===== src/rtl/mips_pkg.sv =====
// Shared encodings for the multicycle MIPS controller: opcodes, datapath
// select codes, FSM state encoding and the Moore control word layout.
package mips_pkg;

  localparam logic [5:0] OP_RTYPE = 6'b000000;
  localparam logic [5:0] OP_J     = 6'b000010;
  localparam logic [5:0] OP_BEQ   = 6'b000100;
  localparam logic [5:0] OP_ADDI  = 6'b001000;
  localparam logic [5:0] OP_LW    = 6'b100011;
  localparam logic [5:0] OP_SW    = 6'b101011;

  localparam logic [1:0] ALU_OP_ADD   = 2'b00;
  localparam logic [1:0] ALU_OP_SUB   = 2'b01;
  localparam logic [1:0] ALU_OP_FUNCT = 2'b10;

  localparam logic [1:0] SRCB_REG     = 2'b00;
  localparam logic [1:0] SRCB_FOUR    = 2'b01;
  localparam logic [1:0] SRCB_IMM     = 2'b10;
  localparam logic [1:0] SRCB_IMM_SH2 = 2'b11;

  localparam logic [1:0] PC_SRC_ALU     = 2'b00;
  localparam logic [1:0] PC_SRC_ALU_OUT = 2'b01;
  localparam logic [1:0] PC_SRC_JUMP    = 2'b10;

  typedef enum logic [3:0] {
    S_FETCH   = 4'd0,
    S_DECODE  = 4'd1,
    S_MEM_ADR = 4'd2,
    S_MEM_RD  = 4'd3,
    S_MEM_WB  = 4'd4,
    S_MEM_WR  = 4'd5,
    S_EXECUTE = 4'd6,
    S_ALU_WB  = 4'd7,
    S_BRANCH  = 4'd8,
    S_ADDI_EX = 4'd9,
    S_ADDI_WB = 4'd10,
    S_JUMP    = 4'd11
  } state_t;

  // pc_write, pc_write_cond and ir_fetch are qualifiers that the top
  // combines with Mem_Ready / Zero to form the input-dependent strobes.
  typedef struct packed {
    logic       mem_req;
    logic       mem_write;
    logic       iord;
    logic       alu_src_a;
    logic [1:0] alu_src_b;
    logic [1:0] alu_op;
    logic [1:0] pc_src;
    logic       reg_dst;
    logic       mem_to_reg;
    logic       reg_write;
    logic       pc_write;
    logic       pc_write_cond;
    logic       ir_fetch;
  } ctrl_word_t;

endpackage


===== src/rtl/mips_ctrl_word.sv =====
// Moore decode: maps the controller state to its datapath control word.
module mips_ctrl_word
  import mips_pkg::*;
(
  input  logic [3:0]  state,
  output ctrl_word_t  cw
);

  always_comb begin
    cw = '0;
    case (state_t'(state))
      S_FETCH: begin
        cw.mem_req   = 1'b1;
        cw.alu_src_b = SRCB_FOUR;
        cw.alu_op    = ALU_OP_ADD;
        cw.pc_src    = PC_SRC_ALU;
        cw.ir_fetch  = 1'b1;
      end
      S_DECODE: begin
        cw.alu_src_b = SRCB_IMM_SH2;
        cw.alu_op    = ALU_OP_ADD;
      end
      S_MEM_ADR, S_ADDI_EX: begin
        cw.alu_src_a = 1'b1;
        cw.alu_src_b = SRCB_IMM;
        cw.alu_op    = ALU_OP_ADD;
      end
      S_MEM_RD: begin
        cw.mem_req = 1'b1;
        cw.iord    = 1'b1;
      end
      S_MEM_WB: begin
        cw.mem_to_reg = 1'b1;
        cw.reg_write  = 1'b1;
      end
      S_MEM_WR: begin
        cw.mem_req   = 1'b1;
        cw.mem_write = 1'b1;
        cw.iord      = 1'b1;
      end
      S_EXECUTE: begin
        cw.alu_src_a = 1'b1;
        cw.alu_src_b = SRCB_REG;
        cw.alu_op    = ALU_OP_FUNCT;
      end
      S_ALU_WB: begin
        cw.reg_dst   = 1'b1;
        cw.reg_write = 1'b1;
      end
      S_BRANCH: begin
        cw.alu_src_a     = 1'b1;
        cw.alu_src_b     = SRCB_REG;
        cw.alu_op        = ALU_OP_SUB;
        cw.pc_src        = PC_SRC_ALU_OUT;
        cw.pc_write_cond = 1'b1;
      end
      S_ADDI_WB: cw.reg_write = 1'b1;
      S_JUMP: begin
        cw.pc_src   = PC_SRC_JUMP;
        cw.pc_write = 1'b1;
      end
      default: cw = '0;
    endcase
  end

endmodule


===== src/rtl/mips_multicycle_control.sv =====
// Multicycle MIPS control FSM: state register, next-state logic and the
// gating of the Moore control word by Mem_Ready, Zero and reset.
module mips_multicycle_control
  import mips_pkg::*;
(
  input  logic       clk,
  input  logic       rst_n,
  input  logic [5:0] Opcode,
  input  logic       Zero,
  input  logic       Mem_Ready,
  output logic       Mem_Req,
  output logic       Mem_Write,
  output logic       IorD,
  output logic       IR_Write,
  output logic       PC_En,
  output logic [1:0] PC_Src,
  output logic       ALU_SrcA,
  output logic [1:0] ALU_SrcB,
  output logic [1:0] ALU_Op,
  output logic       Reg_Dst,
  output logic       Mem_to_Reg,
  output logic       Reg_Write,
  output logic       Illegal_Op
);

  state_t     state;
  state_t     state_next;
  state_t     state_eff;
  ctrl_word_t cw;
  logic       legal_op;

  always_ff @(posedge clk) begin
    if (!rst_n) state <= S_FETCH;
    else        state <= state_next;
  end

  always_comb begin
    legal_op = (Opcode == OP_LW)   || (Opcode == OP_SW)  ||
               (Opcode == OP_RTYPE) || (Opcode == OP_BEQ) ||
               (Opcode == OP_ADDI) || (Opcode == OP_J);
  end

  always_comb begin
    state_next = S_FETCH;
    case (state)
      S_FETCH:   state_next = Mem_Ready ? S_DECODE : S_FETCH;
      S_DECODE: begin
        case (Opcode)
          OP_LW, OP_SW: state_next = S_MEM_ADR;
          OP_RTYPE:     state_next = S_EXECUTE;
          OP_BEQ:       state_next = S_BRANCH;
          OP_ADDI:      state_next = S_ADDI_EX;
          OP_J:         state_next = S_JUMP;
          default:      state_next = S_FETCH;
        endcase
      end
      S_MEM_ADR: state_next = (Opcode == OP_LW) ? S_MEM_RD : S_MEM_WR;
      S_MEM_RD:  state_next = Mem_Ready ? S_MEM_WB : S_MEM_RD;
      S_MEM_WR:  state_next = Mem_Ready ? S_FETCH : S_MEM_WR;
      S_EXECUTE: state_next = S_ALU_WB;
      S_ADDI_EX: state_next = S_ADDI_WB;
      default:   state_next = S_FETCH;
    endcase
  end

  // Under reset the datapath selects show FETCH values regardless of the
  // stored state; strobes with side effects are forced low below.
  assign state_eff = rst_n ? state : S_FETCH;

  mips_ctrl_word u_ctrl_word (
    .state (state_eff),
    .cw    (cw)
  );

  assign Mem_Req    = rst_n & cw.mem_req;
  assign Mem_Write  = rst_n & cw.mem_write;
  assign Reg_Write  = rst_n & cw.reg_write;
  assign IR_Write   = rst_n & cw.ir_fetch & Mem_Ready;
  assign PC_En      = rst_n & ((cw.ir_fetch & Mem_Ready) | cw.pc_write |
                               (cw.pc_write_cond & Zero));
  assign Illegal_Op = rst_n & (state == S_DECODE) & ~legal_op;

  assign IorD       = cw.iord;
  assign PC_Src     = cw.pc_src;
  assign ALU_SrcA   = cw.alu_src_a;
  assign ALU_SrcB   = cw.alu_src_b;
  assign ALU_Op     = cw.alu_op;
  assign Reg_Dst    = cw.reg_dst;
  assign Mem_to_Reg = cw.mem_to_reg;

endmodule


===== config.mk =====
export PLATFORM = asap7
export DESIGN_NAME = mips_multicycle_control
export DESIGN_NICKNAME = d
export VERILOG_FILES = /design/src/rtl/mips_pkg.sv /design/src/rtl/mips_ctrl_word.sv /design/src/rtl/mips_multicycle_control.sv
export SDC_FILE = /design/constraint.sdc
export NUM_CORES = 1
export LEC_CHECK = 0
export ABC_AREA = 1
export ABC_CLOCK_PERIOD_IN_PS = 227
export BUFFER_PORTS_ARGS = -buffer_cell BUFx2_ASAP7_75t_R
export CORE_MARGIN = 1.5
export CORE_UTILIZATION = 54
export CORNER = BC
export CTS_CLUSTER_SIZE = 25
export DETAILED_ROUTE_END_ITERATION = 8
export GPL_ROUTABILITY_DRIVEN = 1
export PLACE_DENSITY = 0.81
export SLEW_MARGIN = 20
export SYNTH_ARGS = -nofsm -noshare
export SYNTH_HDL_FRONTEND = slang
export SYNTH_HIERARCHICAL = 1
export SYNTH_MINIMUM_KEEP_SIZE = 0
export SYNTH_SLANG_ARGS = --single-unit

===== constraint.sdc =====
# times in ps, capacitances in fF
create_clock -name clk -period 227 [get_ports clk]
set_input_delay 34.05 -clock clk [delete_from_list [all_inputs] [get_ports clk]]
set_output_delay 34.05 -clock clk [all_outputs]
set_load 3 [all_outputs]

=== After elaboration in Yosys (flattened, before gate mapping) ===
Cells that the tools add are included.

* Bits in registers: 4
* Word-level logic and storage cells: 69
* Output and inout bits: 16
* Input bits: 10

* Mux-type cells: 19
* Eq/ne operators: 22
* Reduce and logical (&&, ||, !) cells: 14
* Bitwise logic cells: 13

{| class="wikitable"
|+ Operators by type and width
! cell !! count
|-
| one-hot mux 4 bit (5 select lines) || 2
|-
| one-hot mux 4 bit (7 select lines) || 1
|-
| == test 4 x 3 -> 1 bit (second input constant) || 6
|-
| == test 4 bit (second input constant) || 5
|-
| == test 4 x 2 -> 1 bit (second input constant) || 4
|-
| == test 6 bit (second input constant) || 2
|-
| 2-to-1 mux 1 bit || 11
|-
| bitwise AND 1 bit || 10
|-
| 2-to-1 mux 3 bit || 3
|-
| == test 4 x 1 -> 1 bit (second input constant) || 2
|-
| zero test 4 bit || 2
|-
| == test 6 x 2 -> 1 bit (second input constant) || 1
|-
| == test 6 x 3 -> 1 bit (second input constant) || 1
|-
| == test 6 x 4 -> 1 bit (second input constant) || 1
|-
| zero test 6 bit || 1
|-
| OR reduction 2 bit || 3
|-
| OR reduction 3 bit || 2
|-
| logical OR 1 bit || 5
|-
| 2-to-1 mux 4 bit || 1
|-
| one-hot mux 2 bit (2 select lines) || 1
|-
| OR reduction 4 bit || 1
|-
| bitwise OR 1 bit || 2
|-
| NOT 1 bit || 1
|}

=== Logic depth before layout (Yosys ltp) ===
Gate-level depths: netlist (run 1).

* Word-level depth: 8
* Gate-level depth with buffers: 9
* Gate-level depth less buffers: 8

=== Modules after synthesis ===
Netlist (run 1), hierarchy kept.

{| class="wikitable"
|+ Modules (own cells, without submodules)
! module !! sequential area each (sq um) !! area each (sq um) !! times used !! cells an instance
|-
| mips_multicycle_control || 1.166 || 9.535 || 1 || 92
|-
| mips_ctrl_word || 0.000 || 4.141 || 1 || 42
|}

=== Worst setup path after synthesis (run 1) ===
Ideal clock, no wire load.

* Kind: in2out
* Start point: input rst_n
* End point: output PC_En
* Stages: 8
* Path slack: 9.8 ps
* Arrival: 183.1 ps
* Cell sequence: BUFx2 -> INVx1 -> NOR2x1 -> NOR2x2 -> NAND2x1 -> INVx1 -> AND3x1 -> AO21x1

{| class="wikitable"
|+ RTL lines
! what !! line !! source
|-
| from (decl) || mips_multicycle_control.sv:7 || <nowiki>input logic rst_n,</nowiki>
|-
| to (decl) || mips_multicycle_control.sv:15 || <nowiki>output logic PC_En,</nowiki>
|}

=== Worst setup path after layout (run 1) ===
* Start point: register state[1]
* End point: output PC_En

* Longest elaborated chain between the ends: 7
* Elaborated cells on any way between the ends: 12
* Classes of those cells: eq/ne: 2; mux: 4; bitwise: 5; reduce/logical: 1

{| class="wikitable"
|+ Ends and longest elaborated chain
! what !! line !! source
|-
| from (decl) || mips_multicycle_control.sv:26 || <nowiki>state_t state;</nowiki>
|-
| from (signal assigned) || mips_multicycle_control.sv:34 || <nowiki>else state <= state_next;</nowiki>
|-
| 2-to-1 mux 4 bit (*) || mips_multicycle_control.sv:68 || <nowiki>assign state_eff = rst_n ? state : S_FETCH;</nowiki>
|-
| net state_eff[1] || mips_multicycle_control.sv:28 || <nowiki>state_t state_eff;</nowiki>
|-
| zero test 4 bit || mips_ctrl_word.sv:11 || <nowiki>case (state_t'(state))</nowiki>
|-
| 2-to-1 mux 1 bit || mips_ctrl_word.sv:11 ||
|-
| bitwise AND 1 bit || mips_multicycle_control.sv:79 || <nowiki>assign PC_En = rst_n & ((cw.ir_fetch & Mem_Ready) | cw.pc_write |</nowiki>
|-
| bitwise OR 1 bit || mips_multicycle_control.sv:79 ||
|-
| bitwise OR 1 bit (*) || mips_multicycle_control.sv:79 ||
|-
| bitwise AND 1 bit (*) || mips_multicycle_control.sv:79 ||
|}

The timed path passes the listed nets; every way through them passes the cells marked *.

==> impl_metrics.yaml, run 1 <==
min_path:
  min_path_type: "in -> reg"
  hold-path-cell-count: 4
grt:
  track_usage_pct: 4.62
  grt_pass1_wl_microns: 414
  grt_pass1_vias: 1049
  grt-ovfl-total: 0
  grt_max_degree: 8
detailed_routing:
  route.vias.total: 1014
  drt_iter0_markers: 17
  avgRoutedWirePerCell_microns: 1.18
  via_per_inst: 5.10
  drc: 0
  totalWireLength_microns: 234
  ant_nets: 0
  drt_pass1_iterations: 4
place:
  hpwl_microns: 220
  numPortBuffers: 25
  place_congestion: 0.522
worst_setup_path:
  path_max_fanout: 4
  crit_family: "simple AND/OR/NAND/NOR gates"
  worst-path-stages: 7
  cpPeakStageDelay_ps: 50
  r2r_cells: 8
  worstPathBufferInverterCount: 2
  critPathLaunchType: "flip-flop"
  slowest_stage: "DFFHQNx2"
  cp_cell_sequence: "NOR2x2 > NAND2x1 > NOR2x1 > AOI21x1 > INVx1 > AO21x1 > BUFx2"
  arrival_ps: 185
  crit_type: "reg -> out"
  worstSetupEndpointType: "output pin"
  required_ps: 193
timing:
  final.setup_skew_ps: 0.983
  tns_ps: 0
  setup_violations: 0
  min_period_ps: 219
  finalCritPeriodShare_pct: 96.6
  hold_violations: 0
  slew_violations: 0
  fmax_mhz: 4560
  rsz0062_at_grt: "no"
  max_slew_margin_pct: 88.6
  worstMarginPinSlew_ps: 36.4
pwr:
  intPower_mw: 0.0639
  switchingPower_mw: 0.0412
  seq_power_share_pct: 27.7
  pwr-share-clk_pct: 25.9
  leakage_nw: 12.0
  p_sw_share_pct: 39.2
  comb_power_share_pct: 46.4
  p_per_area_nw_per_um2: 6120
  peakVddDrop_uv: 3150
synthesis:
  ys_warn_count: 33
  ys_seq_elements: 4
  syn_inst: 134
  synth_fa_ha_area_share_pct: 0
  synth_async_sr_flop_share_pct: 0
  synth_xor_xnor_area_share_pct: 0
  synth_ff_type: "DFFHQNx1"
  synth_comb_area_leader: "simple AND/OR/NAND/NOR gates"
  syn-mean-instance-area_sq_um: 0.102
  synth_seq_area_share_pct: 8.53
  yosysUniqueCellTypes: 19
  synth_area_sq_um: 13.7
  synth_fp_nets: 144
  synth_compound_area_share_pct: 13.0
  synth-simple-area-share_pct: 65.1
floorplanning:
  start_util_pct: 56.6
  row_count: 18
  die_w_microns: 8.03
  core_sq_um: 24.1
  die_h_microns: 8.03
  io_pins: 26
  die-area_sq_um: 64.5
final_layout:
  largest_reg_flops: 4
  fin_util_pct: 71.2
  seqCellArea_sq_um: 1.18
  antenna_cells: 0
  multi_input_area_sq_um: 11.0
  fin_nets: 175
  largestRegisters: "state x4"
  top_register: "state"
  num-fill-cells: 139
  mostFrequentLayoutCells: "28 x BUFx2, 20 x NOR2x1, 17 x NAND2x1, 16 x NOR2x2, 15 x INVx1"
  layout_commonest_cell: "BUFx2"
  area_growth_pct: 25.7
  drive_above_1_share_pct: 50.3
cts:
  cts_hold_buffers: 0
  cts_tree: "done"
  cts_buffers: 3
  htree_num_levels: 1
  clkTransAtPathRegs_ps: 7
  root_buffer: "BUFx2"
  clkLatencyLatePin_ps: 25
  cts_sinks: 4
  clk_path_buf_depth: 2
job:
  maxCapViolCount: 0
run_status:
  status: "completed"
cells in the mapped netlist, types with 2 or more instances:
| cell type | number | area share [%] |
|---|---|---|
| INVx3 | 2 | 1.1 |
| AOI21x1 | 8 | 6.8 |
| NAND3x1 | 7 | 8.2 |
| OAI21x1 | 5 | 4.3 |
| BUFx2 | 4 | 2.1 |
| NAND2x2 | 8 | 8.5 |
| INVx2 | 7 | 3.0 |
| NAND2x1 | 17 | 11 |
| DFFHQNx1 | 4 | 8.5 |
| NOR2x1 | 25 | 16 |
| AND2x2 | 8 | 5.1 |
| AO21x1 | 3 | 1.9 |
| AND2x4 | 2 | 2.1 |
| AND3x1 | 3 | 1.9 |
| INVx1 | 17 | 5.4 |
| NOR2x2 | 11 | 12 |
metrics by stage:
step / cells / power (mW) / instance area [sq um] / worst slack, ps / hold slack [ps]
finish: 199 / 0.105 / 17.2 / 7.66 / 37.1
global route: 199 / 0.109 / 17.2 / 0.838 / 39.4
CTS: 198 / 0.104 / 16.8 / 6.07 / 37.9
detailed placement: 195 / 0.0769 / 16.5 / 6.20 / 64.5
global placement: 195 / 0.0763 / 16.5 / 8.40 / 63.9
floorplan: 134 / 0.0657 / 13.7 / 9.84 / 43.4
final timing paths:
path / startpoint / to / slack (ps)
min: Mem_Ready / state[0]$_SDFF_PN0_ / 37
max reg2reg: state[1]$_SDFF_PN0_ / state[2]$_SDFF_PN0_ / 67
min reg2reg: state[2]$_SDFF_PN0_ / state[3]$_SDFF_PN0_ / 82
max: state[1]$_SDFF_PN0_ / PC_En / 8
power by group through the flow:
stage / combinational [mW] / sequential (mW) / clock, mW
finish: 0.0488 / 0.0291 / 0.0273
global route: 0.0508 / 0.0291 / 0.0292
CTS: 0.0478 / 0.0288 / 0.0273
detailed placement: 0.0476 / 0.0293 / 0
global placement: 0.0471 / 0.0293 / 0
floorplan: 0.0363 / 0.0294 / 0
repair_timing:
item | in CTS | in global routing
setup endpoints to repair | 4 | 2
hold endpoints to repair | 0 | 0
gates resized for setup | 2 | 6
setup buffers | 0 | 1
pin swaps | 0 | 0
worst register-to-register path, stage delays in order, from the launching register on:
cell and delay, ps:
DFFHQNx2 51, BUFx3 19, BUFx3 15, NAND2x2 11
NOR2x2 11, NOR2x2 10, INVx2 6, OAI21x1 19
AOI21x1 11
area by class of cell:
class	instances	share of cell area [%]
Timing Repair Buffer	31	13.7
Sequential cell	4	6.87
Multi-Input combinational cell	98	63.9
Tap cell	36	6.11
Clock buffer	3	1.27
Inverter	27	8.23
metal layers:
layer | wire (microns) | global-route usage, % | vias up
M3 | 126 | 10.4 | 36
M1 | - | - | 454
M6 | 0 | 0 | 0
M4 | 15 | 1.67 | 15
M2 | 82 | 8.45 | 509
M5 | 10 | 1.70 | 0
M7 | 0 | 0 | -
cells by family after synthesis:
family                 count (synthesis)
AND/OR/NAND/NOR                       82
AO/OA/AOI/OAI                         16
buffers and inverters                 32
flip-flops                             4
(Power assumes the default switching activity.)
==> run 2, diff against run 1 <==
--- a/config.mk
+++ b/config.mk
@@ -8,13 +8,13 @@
 export ABC_AREA = 1
 export ABC_CLOCK_PERIOD_IN_PS = 227
 export BUFFER_PORTS_ARGS = -buffer_cell BUFx2_ASAP7_75t_R
-export CORE_MARGIN = 1.5
 export CORE_UTILIZATION = 54
 export CORNER = BC
 export CTS_CLUSTER_SIZE = 25
 export DETAILED_ROUTE_END_ITERATION = 8
 export GPL_ROUTABILITY_DRIVEN = 1
 export PLACE_DENSITY = 0.81
+export RECOVER_POWER = 25
 export SLEW_MARGIN = 20
 export SYNTH_ARGS = -nofsm -noshare
 export SYNTH_HDL_FRONTEND = slang
==> run 2 against run 1 <==
Clock skew is essentially flat. Total power grew 0.49%. Maximum frequency shrank 0.32%. Count of clock-buffer cells in the layout is the same. Largest power group unchanged. Via count grew 3.6%. Combinational power is essentially flat. Global-route usage grew 1.4 points. Sequential share of layout area is essentially flat. Critical path depth is the same. Sequential power is essentially flat. Worst hold slack lost 0.14 ps.
==> impl_metrics.yaml, run 2 (synthesized netlist as in run 1, its figures left out) <==
run_status:
  status: "completed"
cts:
  htree_num_levels: 1
  clkLatencyLatePin_ps: 25
  clkTransAtPathRegs_ps: 7
  cts_buffers: 3
  cts_hold_buffers: 0
  root_buffer: "BUFx2"
  clk_path_buf_depth: 2
  cts_tree: "done"
  cts_sinks: 4
worst_setup_path:
  worstSetupEndpointType: "output pin"
  path_max_fanout: 6
  arrival_ps: 186
  r2r_setup_slack_ps: 66
  critPathLaunchType: "flip-flop"
  crit_type: "reg -> out"
  required_ps: 193
timing:
  final.setup_skew_ps: 0.983
  fmax_mhz: 4540
  min_period_ps: 220
  tns_ps: 0
  whs_ps: 36.9
  slew_violations: 0
  worstMarginPinSlew_ps: 36.9
  setup_violations: 0
  max_slew_margin_pct: 88.5
  rsz0062_at_grt: "no"
  hold_violations: 0
  finalCritPeriodShare_pct: 96.9
pwr:
  p_per_area_nw_per_um2: 6180
  leakage_nw: 11.8
  intPower_mw: 0.0639
  switchingPower_mw: 0.0418
  pwr-share-clk_pct: 26.1
  comb_power_share_pct: 46.4
  seq_power_share_pct: 27.6
  power_mw: 0.106
  peakVddDrop_uv: 2910
  p_sw_share_pct: 39.5
detailed_routing:
  drt_pass1_iterations: 2
  drc: 0
  avgRoutedWirePerCell_microns: 1.22
  totalWireLength_microns: 242
  drt_iter0_markers: 10
  via_per_inst: 5.28
  route.vias.total: 1050
  ant_nets: 0
final_layout:
  layout_commonest_cell: "BUFx2"
  drive_above_1_share_pct: 48.5
  top_register: "state"
  largest_reg_flops: 4
  antenna_cells: 0
  area_growth_pct: 25.1
  fin_cells: 199
  fin_nets: 175
  mostFrequentLayoutCells: "28 x BUFx2, 21 x NOR2x1, 17 x INVx1, 17 x NAND2x1, 15 x NOR2x2"
  largestRegisters: "state x4"
job:
  maxCapViolCount: 0
grt:
  track_usage_pct: 6.03
  grt_pass1_wl_microns: 401
  m4_usage_pct: 1.25
  busiest_layer: "M3"
  grt_pass1_vias: 1047
  grt_max_degree: 8
  grt-ovfl-total: 0
  m3_usage_pct: 13.4
  grt_util_m2_pct: 11.6
floorplanning:
  core_sq_um: 24.1
  io_pins: 26
  die_h_microns: 7.03
  die-area_sq_um: 49.4
  row_count: 18
  die_w_microns: 7.03
  start_util_pct: 56.6
place:
  numPortBuffers: 25
  place_congestion: 0.500
  hpwl_microns: 218
  dp.cells: 195
min_path:
  min_path_type: "in -> reg"
[run 2: cell types whose count changed in the layout (fill, tap and decap cells not counted)]
cell / delta
INVx1: +2
INVx2: -2
NOR2x2: -1
NOR2x1: +1
[run 2: critical path, cell delays in order (launching register included)]
cell and delay (ps):
DFFHQNx1 44, BUFx3 21, AND2x2 23, AND2x4 21, NAND2x1 10, NOR2x1 10, AND2x4 14, BUFx2 16
[run 2: final cells by class]
type	count	area, sq um
Multi-Input combinational cell	98	10.9
Fill cell	138	7.04
Timing Repair Buffer	31	2.35
Inverter	27	1.39
Sequential cell	4	1.18
Tap cell	36	1.05
Clock buffer	3	0.219
[run 2: metal layers]
layer | wire, microns | share of wire, %
M7 | 0 | 0
M6 | 0 | 0
M5 | 14 | 5.8
M4 | 17 | 7.0
M3 | 126 | 52
M2 | 83 | 34
[run 2: power groups by stage]
stage	combinational, mW	clock (mW)	sequential [mW]
after floorplan	0.0363	0	0.0294
after detailed placement	0.0477	0	0.0293
after CTS	0.0479	0.0278	0.0288
after global routing	0.0510	0.0290	0.0292
after global placement	0.0470	0	0.0293
final	0.0490	0.0275	0.0291
[run 2: what timing repair did]
item                                   4_1_cts  5_1_grt
endpoints found under the hold margin        0        0
resized for setup                            2        5
setup buffers                                0        1
setup endpoints to repair                    4        1
[run 2: final timing paths]
kind                        from             endpoint  cells after the start
max          state[2]$_SDFF_PN0_           Illegal_Op                      7
min                    Mem_Ready  state[0]$_SDFF_PN0_                      4
max reg2reg  state[3]$_SDFF_PN0_  state[2]$_SDFF_PN0_                      8
min reg2reg  state[2]$_SDFF_PN0_  state[3]$_SDFF_PN0_                      5
[run 2: through the flow]
stage                     util, %  cell area (sq um)  setup slack (ps)
final                        70.8               17.1              6.96
after global routing         70.8               17.1              1.10
after CTS                    69.7               16.8              5.26
after detailed placement     68.5               16.5              6.35
after global placement       68.5               16.5              8.56
after floorplan                 -               13.7              9.84
